`src/rtl/lfsr_cipher_pkg.sv`:
```
// ---------------------------------------------------------------------------
// lfsr_cipher_pkg
// Shared definitions for the LFSR stream cipher: FSM state encoding, default
// right-shift Fibonacci tap masks per register width, and the single-step
// LFSR helper used by both the keystream generator and the engine warm-up.
// ---------------------------------------------------------------------------
package lfsr_cipher_pkg;

    // Widest LFSR the helper functions can carry; callers zero-extend into it.
    localparam int LFSR_MAX_W = 64;

    typedef enum logic [1:0] {
        IDLE,
        WARMUP,
        RUN
    } cipher_state_e;

    // Tap masks for the right-shift form: bit 0 is always part of the feedback.
    localparam logic [7:0]  TAPS_W8  = 8'h1D;
    localparam logic [15:0] TAPS_W16 = 16'h002D;
    localparam logic [31:0] TAPS_W32 = 32'h00000057;

    function automatic logic [LFSR_MAX_W-1:0] default_taps(input int w);
        case (w)
            16:      return LFSR_MAX_W'(TAPS_W16);
            32:      return LFSR_MAX_W'(TAPS_W32);
            default: return LFSR_MAX_W'(TAPS_W8);
        endcase
    endfunction

    // One Fibonacci step of a w-bit register held in the low bits of `state`
    // (upper bits must be zero). Feedback enters at the MSB, output is bit 0.
    function automatic logic [LFSR_MAX_W-1:0] lfsr_step(
        input logic [LFSR_MAX_W-1:0] state,
        input logic [LFSR_MAX_W-1:0] taps,
        input int                    w
    );
        logic fb;
        fb = ^(state & taps);
        return (state >> 1) | (LFSR_MAX_W'(fb) << (w - 1));
    endfunction

endpackage

```
`src/rtl/lfsr_keystream_gen.sv`:
```
// ---------------------------------------------------------------------------
// lfsr_keystream_gen
// Purely combinational: unrolls DATA_W LFSR steps from state_in. Bit i of
// ks_word is the output bit (state[0]) of step i, LSB first; state_out is the
// register value after all DATA_W steps.
//
// Ports:
//   state_in  [LFSR_W-1:0]  current LFSR register
//   ks_word   [DATA_W-1:0]  keystream word for this transfer
//   state_out [LFSR_W-1:0]  register after DATA_W steps
// ---------------------------------------------------------------------------
module lfsr_keystream_gen
    import lfsr_cipher_pkg::*;
#(
    parameter int                LFSR_W = 8,
    parameter int                DATA_W = 8,
    parameter logic [LFSR_W-1:0] TAPS   = LFSR_W'(default_taps(LFSR_W))
) (
    input  logic [LFSR_W-1:0] state_in,
    output logic [DATA_W-1:0] ks_word,
    output logic [LFSR_W-1:0] state_out
);

    logic [LFSR_W-1:0] walk;

    always_comb begin
        ks_word = '0;
        walk    = state_in;
        for (int i = 0; i < DATA_W; i++) begin
            ks_word[i] = walk[0];
            walk = LFSR_W'(lfsr_step(LFSR_MAX_W'(walk), LFSR_MAX_W'(TAPS), LFSR_W));
        end
        state_out = walk;
    end

endmodule

```
`src/rtl/lfsr_stream_cipher_engine.sv`:
```
// ---------------------------------------------------------------------------
// lfsr_stream_cipher_engine
// Keyed Fibonacci-LFSR stream cipher. A key_load pulse seeds the register
// (a zero key is replaced by SEED_FALLBACK so the LFSR never locks up), an
// optional warm-up run discards WARMUP_STEPS steps, then each accepted input
// word is XORed with the next DATA_W keystream bits. Encrypt == decrypt.
// One registered output stage gives 1-cycle latency at 1 word/cycle.
//
// Ports:
//   clk, rst (async, active-low)
//   key [LFSR_W-1:0], key_load     seed value and (re)seed pulse
//   in_data/in_valid/in_ready      input word stream
//   out_data/out_valid/out_ready   output word stream (registered)
//   keyed                          engine is in RUN
//   lfsr_state [LFSR_W-1:0]        current LFSR register (debug)
// ---------------------------------------------------------------------------
module lfsr_stream_cipher_engine
    import lfsr_cipher_pkg::*;
#(
    parameter int                LFSR_W        = 8,
    parameter int                DATA_W        = 8,
    parameter logic [LFSR_W-1:0] TAPS          = LFSR_W'(default_taps(LFSR_W)),
    parameter int                WARMUP_STEPS  = 0,
    parameter logic [LFSR_W-1:0] SEED_FALLBACK = LFSR_W'(1)
) (
    input  logic              clk,
    input  logic              rst,
    input  logic [LFSR_W-1:0] key,
    input  logic              key_load,
    input  logic [DATA_W-1:0] in_data,
    input  logic              in_valid,
    output logic              in_ready,
    output logic [DATA_W-1:0] out_data,
    output logic              out_valid,
    input  logic              out_ready,
    output logic              keyed,
    output logic [LFSR_W-1:0] lfsr_state
);

    localparam int CNT_W = (WARMUP_STEPS > 1) ? $clog2(WARMUP_STEPS) : 1;
    localparam logic [CNT_W-1:0] CNT_LAST =
        CNT_W'((WARMUP_STEPS > 0) ? (WARMUP_STEPS - 1) : 0);

    cipher_state_e     state_q, state_d;
    logic [LFSR_W-1:0] lfsr_q, lfsr_d;
    logic [CNT_W-1:0]  cnt_q, cnt_d;
    logic [DATA_W-1:0] out_data_q, out_data_d;
    logic              out_valid_q, out_valid_d;

    logic [DATA_W-1:0] ks_word;
    logic [LFSR_W-1:0] lfsr_after_word;
    logic              xfer;

    lfsr_keystream_gen #(
        .LFSR_W (LFSR_W),
        .DATA_W (DATA_W),
        .TAPS   (TAPS)
    ) u_ks (
        .state_in  (lfsr_q),
        .ks_word   (ks_word),
        .state_out (lfsr_after_word)
    );

    // key_load wins over a same-cycle transfer, so it masks in_ready.
    assign in_ready   = (state_q == RUN) && (!out_valid_q || out_ready) && !key_load;
    assign xfer       = in_valid && in_ready;
    assign keyed      = (state_q == RUN);
    assign out_data   = out_data_q;
    assign out_valid  = out_valid_q;
    assign lfsr_state = lfsr_q;

    always_comb begin
        state_d     = state_q;
        lfsr_d      = lfsr_q;
        cnt_d       = cnt_q;
        out_data_d  = out_data_q;
        out_valid_d = out_valid_q;

        if (key_load) begin
            lfsr_d      = (key == '0) ? SEED_FALLBACK : key;
            cnt_d       = '0;
            out_valid_d = 1'b0;
            state_d     = (WARMUP_STEPS > 0) ? WARMUP : RUN;
        end else begin
            case (state_q)
                IDLE: begin
                end
                WARMUP: begin
                    lfsr_d = LFSR_W'(lfsr_step(LFSR_MAX_W'(lfsr_q), LFSR_MAX_W'(TAPS), LFSR_W));
                    if (cnt_q == CNT_LAST) begin
                        cnt_d   = '0;
                        state_d = RUN;
                    end else begin
                        cnt_d = cnt_q + 1'b1;
                    end
                end
                RUN: begin
                    // A push covers a simultaneous pop; otherwise a pop empties the stage.
                    if (xfer) begin
                        out_data_d  = in_data ^ ks_word;
                        out_valid_d = 1'b1;
                        lfsr_d      = lfsr_after_word;
                    end else if (out_valid_q && out_ready) begin
                        out_valid_d = 1'b0;
                    end
                end
                default: begin
                    state_d = IDLE;
                end
            endcase
        end
    end

    always_ff @(posedge clk or negedge rst) begin
        if (!rst) begin
            state_q     <= IDLE;
            lfsr_q      <= '0;
            cnt_q       <= '0;
            out_data_q  <= '0;
            out_valid_q <= 1'b0;
        end else begin
            state_q     <= state_d;
            lfsr_q      <= lfsr_d;
            cnt_q       <= cnt_d;
            out_data_q  <= out_data_d;
            out_valid_q <= out_valid_d;
        end
    end

endmodule

```
`config.mk`:
```
export PLATFORM = ihp-sg13g2
export DESIGN_NAME = lfsr_stream_cipher_engine
export DESIGN_NICKNAME = d
export VERILOG_FILES = /design/src/rtl/lfsr_cipher_pkg.sv /design/src/rtl/lfsr_keystream_gen.sv /design/src/rtl/lfsr_stream_cipher_engine.sv
export SDC_FILE = /design/constraint.sdc
export NUM_CORES = 1
export LEC_CHECK = 0
export BUFFER_PORTS_ARGS = -buffer_cell sg13g2_buf_2
export CORE_AREA = 24 24 87 90
export DETAILED_ROUTE_END_ITERATION = 7
export DIE_AREA = 0 0 111 114
export PLACE_DENSITY = 0.78
export SLEW_MARGIN = 15
export SYNTH_ARGS = -nofsm -noshare
export SYNTH_HDL_FRONTEND = slang
export SYNTH_SLANG_ARGS = --single-unit
export TNS_END_PERCENT = 10
```
`constraint.sdc`:
```
create_clock -name clk -period 1 [get_ports clk]
set_input_delay 0.3 -clock clk [delete_from_list [all_inputs] [get_ports clk]]
set_output_delay 0.3 -clock clk [all_outputs]
set_load 0.1 [all_outputs]
```
## After elaboration in Yosys (flattened, before gate mapping)

Index checks and enable logic that the tools add are counted.

- Output and inout port bits: 19
- Logic and storage cells: 61
- Input port bits: 21
- Register bits: 20

- Equal/unequal tests: 5
- Mux-type cells: 14
- Reductions and logical operators: 26
- Add/subtract/negate cells: 1
- Bitwise operators: 10

Operator list:

| kind | number |
|---|---|
| $reduce_xor A64 Y1 | 8 |
| $or A7 B8 Y8 | 8 |
| $mux W8 | 3 |
| $pmux W8 S2 | 1 |
| $logic_not A8 Y1 | 1 |
| $xor A8 B8 Y8 | 1 |
| $mux W1 | 7 |
| $reduce_and A2 Y1 | 3 |
| $reduce_bool A3 Y1 | 2 |
| $logic_and A1 B1 Y1 | 4 |
| $mux W2 | 2 |
| $pmux W2 S2 | 1 |
| $reduce_bool A2 Y1 | 2 |
| $ne A3 B2 Y1 const B | 1 |
| $ne A3 B3 Y1 const B | 1 |
| $reduce_and A3 Y1 | 1 |
| $eq A2 B1 Y1 const B | 1 |
| $eq A2 B2 Y1 const B | 1 |
| $logic_not A1 Y1 | 2 |
| $logic_not A2 Y1 | 1 |
| $ne A2 B1 Y1 const B | 1 |
| $reduce_or A2 Y1 | 1 |
| $add A1 B1 Y1 const B | 1 |
| $logic_or A1 B1 Y1 | 1 |
| $not A1 Y1 | 1 |

## Longest topological paths before layout

- Depth after elaboration: 19
- Depth in mapped cells: 6
- Mapped depth without buffers: 4

## Modules after synthesis

Synthesis repeated with hierarchy kept, for this count alone.

- Cell total of the unflattened synthesis: 117
- Area, all modules: 2008.5 um^2

By module, submodules not included:

| module | sequential area each (um^2) | times used | cells an instance | area an instance (um^2) |
|---|---|---|---|---|
| lfsr_stream_cipher_engine | 881.8 | 1 | 92 | 1703.7 |
| lfsr_keystream_gen | 0.0 | 1 | 25 | 304.8 |

## Worst setup path after synthesis

OpenSTA, ideal clock, no wires.

- Path type: register to output
- From: register state_q[1]
- To: output port in_ready
- Buffers on the path: 0
- Stages on the path, launching flop included: 3
- Required time: 700 ps
- Arrival: 1129 ps
- Setup slack: -429 ps
- Cell sequence: dfrbpq_1 > nor2b_2 > and2_1

- Word-level cells in the longest chain between the ends: 3

RTL lines:

| element | RTL line | source |
|---|---|---|
| start, declared | lfsr_stream_cipher_engine.sv:44 | `cipher_state_e state_q, state_d;` |
| start signal, assigned | lfsr_stream_cipher_engine.sv:122 | `state_q <= state_d;` |
| $eq A2 B2 Y1 | lfsr_stream_cipher_engine.sv:65 | `assign in_ready = (state_q == RUN) && (!out_valid_q \|\| out_ready) && !key_load;` |
| $logic_and A1 B1 Y1 (2 in series) | lfsr_stream_cipher_engine.sv:65 |  |
| end, declared | lfsr_stream_cipher_engine.sv:32 | `output logic in_ready,` |

Every way passes these cells.

## Worst setup path in the final report

Same ends and word-level chain as after synthesis.

==> impl_metrics.csv <==
group,metric,value,unit
global_routing,grt_remaining_overflow,0,
clock_network,clk-insertion-delay-late,0.19,ns
clock_network,tritoncts_num_sinks,18,
synthesis,synth_cell_type_count,27,
placement,postPlaceCellArea,0.002380,sq mm
synthesis,netlist_top_cells_count,"xnor2_1 (21), dfrbpq_1 (18), o21ai_1 (10), nand2_1 (9), nand3_1 (8)",
outcome,failed_checks,"setup timing",
clock_network,clock_tree.htree_level_count,2,
clock_network,clkTransAtPathRegs,0.05,ns
clock_network,cts_root_buf,"buf_2",
detailed_routing,postRouteAntennaNets,0,
detailed_routing,dr_wl_metal3,2.134,mm
die,start_util,50.33,%
timing,finClkSkew,0.006241,ns
detailed_routing,via_count,1031,
die,fp.dieArea,0.01265,sq mm
synthesis,most_common_cell_in_the_synthesized_netlist,"xnor2_1",
power_and_ir_drop,combPwrFrac,52.3,%
power_and_ir_drop,ir_worst_vdd,0.01138,V
timing,final_min_period_over_clock_period,103.4,%
detailed_routing,wl_metal2,2.169,mm
placement,placedCellCount,159,
timing,worst_pin_slew,0.2187,ns
global_routing,grt_start_max_net_pins,9,
power_and_ir_drop,p_per_area,1448,mW/mm^2
detailed_routing,wl_metal4,168,um
global_routing,initial_antenna_violation_count,0,
synthesis,synth.largest_area_cell,"dfrbpq_1",
synthesis,syn_nets,129,
detailed_routing,detail_route.drc_violations,0,
run,maxCapViolCount,0,
die,rows,16,
die,count_of_boundary_i_o_pins,40,
clock_network,ctsLongestPathBuffers,2,
synthesis,synth_area,0.001914,sq mm
synthesis,ys_warn_count,1,
clock_network,tritoncts.num_buffers,5,
cells_and_area,layout-area-overhead-vs-synth,36.49,%
placement,port_buffers,39,
synthesis,dominantRegCellSynth,"dfrbpq_1",
critical_path,arrival,0.73,ns
cells_and_area,final_area,0.002613,sq mm
clock_network,tritoncts,"built",
timing,post_layout_worst_setup_margin,-0.03383,ns
critical_path,cp_class,"reg2out",
synthesis,count_of_mapped_cells_out_of_synthesis,108,
global_routing,groute.usage.overall,5.078,%
detailed_routing,drt_first_pass_iters,4,
timing,hold_violations,0,
timing,finalCriticalPeriod,1.034,ns
power_and_ir_drop,p_switching,1699,uW
cells_and_area,layout.nets,195,
power_and_ir_drop,switching_portion_of_total_power,44.90,%
detailed_routing,drt_wl_total,4.478,mm
placement,gp_congestion,0.5447,
critical_path,worstPathRequired,0.70,ns
die,taps,0,
global_routing,grt_pass1_vias,1050,
detailed_routing,post_drt_via_cell_ratio,5.925,
global_routing,grt_first_pass_wirelength,6.926,mm
power_and_ir_drop,p_leak,0.09473,uW
critical_path,worst-path-max-fanout,3,
cells_and_area,insertedDiodeCount,0,
die,die_height,114,um
die,core_region_area,0.003803,sq mm
detailed_routing,wl_per_cell,25.74,um
timing,timing_max_transition_violations_final,0,
timing,setup_violations,2,
die,die_w,111,um
hold_path,worstHoldPathType,"in2reg",
power_and_ir_drop,sequential_cell_fraction_of_total_power,40.8,%
synthesis,synth.yosys.seq_area_share,46.07,%
timing,fanout_violations,0,
synthesis,synth.area.top_cells,"dfrbpq_1 (46%), xnor2_1 (16%), o21ai_1 (4.7%)",
timing,relSlewSlack,91.28,%
critical_path,end_kind,"output pin",
cells_and_area,final-instance-count-excl-fill,174,
placement,detailed_place_hpwl,3.548,mm
timing,fmax,967.3,MHz
power_and_ir_drop,internal_power,2085,uW
synthesis,yosys_register_bits,18,
outcome,run_status,"finished with violations",
critical_path,crit_path_start_kind,"register",
power_and_ir_drop,pwr-share-clk,6.9,%
synthesis,synth_top_area_share,46.07,%
timing,rsz0062_at_grt,"true",
synthesis,synthesized_area_divided_by_synthesized_cell_count,17.72,sq um
detailed_routing,first_iter_violations,80,
cells_and_area,ratio_of_cells_with_drive_above_1_in_the_final_layout,39.66,%
## area by class of cell
| cell class | instances | area, sq um |
|---|---|---|
| Fill cell | 186 | 1190 |
| Sequential cell | 18 | 898.1 |
| Timing Repair Buffer | 64 | 716.7 |
| Clock inverter | 2 | 10.89 |
| Inverter | 4 | 21.77 |
| Clock buffer | 5 | 45.36 |
| Multi-Input combinational cell | 81 | 919.9 |
## logic make-up after synthesis
family / share of synthesized area (%)
AND/OR/NAND/NOR: 15.93
XOR/XNOR: 18.20
AO/OA/AOI/OAI: 12.50
flip-flops: 46.07
buffers and inverters: 6.351
multiplexers: 0.9480
## what timing repair did
action / CTS / global route
setup buffers: 3 / 5
setup endpoints to repair: 4 / 23
gates resized for setup: 5 / 18
hold buffers: 0 / 0
pin swaps: 1 / 8
## critical path, stage by stage (launching register included)
cell and delay (ns):
dfrbpq_2 0.20, nor2b_2 0.11, and2_2 0.13, buf_16 0.09
## power groups by stage
stage | clock, uW | sequential (uW) | combinational [uW]
2_1_floorplan | 0 | 2320 | 742
3_3_place_gp | 0 | 1540 | 1840
3_5_place_dp | 0 | 1550 | 1870
6_report | 261 | 1550 | 1980
4_1_cts | 270 | 1540 | 1910
5_1_grt | 299 | 1580 | 2090
## stage by stage
step / setup TNS [ns] / util, % / power, uW / hold slack, ns / setup slack (ns)
detailed placement: -0.4449 / 62.60 / 3426 / 0.2762 / -0.06545
global route: -0.4626 / 68.70 / 3970 / 0.2409 / -0.09388
finish: -0.03695 / 68.70 / 3784 / 0.2626 / -0.03383
floorplan: -0.8241 / - / 3061 / 0.3970 / -0.1457
global placement: -0.03386 / 62.60 / 3382 / 0.2697 / -0.01735
CTS: -0.03089 / 65.46 / 3722 / 0.2478 / -0.03089
## cells in the final DEF, fill, tap and decap left out
master and count:
nand2b_1 1, buf_2 41, a21o_1 1, nor2b_2 1, nand2b_2 1, xor2_1 3, nor2_1 2, buf_16 1
and3_1 1, o21ai_1 10, dfrbpq_1 9, a22oi_1 6, mux2_1 1, inv_1 6, nand3_1 8, a21oi_2 1
nor3_1 1, buf_1 14, nand2_1 9, a221oi_1 2, nor2b_1 3, xnor2_1 21, nor4_1 1, or4_1 3
a21oi_1 3, buf_8 6, dfrbpq_2 9, buf_4 7, and2_2 2
## worst paths after layout
| path | from | end | slack, ns | depth (start not counted) |
|---|---|---|---|---|
| min | key_load | out_valid$_DFFE_PN0P_ | 0.26 | 2 |
| max reg2reg | state_q[1]$_DFFE_PN0P_ | lfsr_state[6]$_DFFE_PN0P_ | 0 | 7 |
| min in group asynchronous | rst | out_data[3]$_DFFE_PN0P_ | 0.30 | 1 |
| max | state_q[1]$_DFFE_PN0P_ | in_ready | -0.03 | 3 |
| max in group asynchronous | rst | lfsr_state[1]$_DFFE_PN0P_ | 0.47 | 2 |
| min reg2reg | out_data[2]$_DFFE_PN0P_ | out_data[2]$_DFFE_PN0P_ | 0.29 | 2 |
## sequential cells by signal (all words and copies together), names as in the netlist
register,cells
lfsr_state,8
out_data,8
out_valid,1
state_q,1
## per-layer routing
layer   part of all wire [%]  up-vias  track usage, %
Metal1                     -      521               -
Metal3                    48       38           8.241
Metal5                  0.11        -               0
Metal4                   3.8        2               0
Metal2                    48      470           12.65
Power figures use the tool's default switching activity.
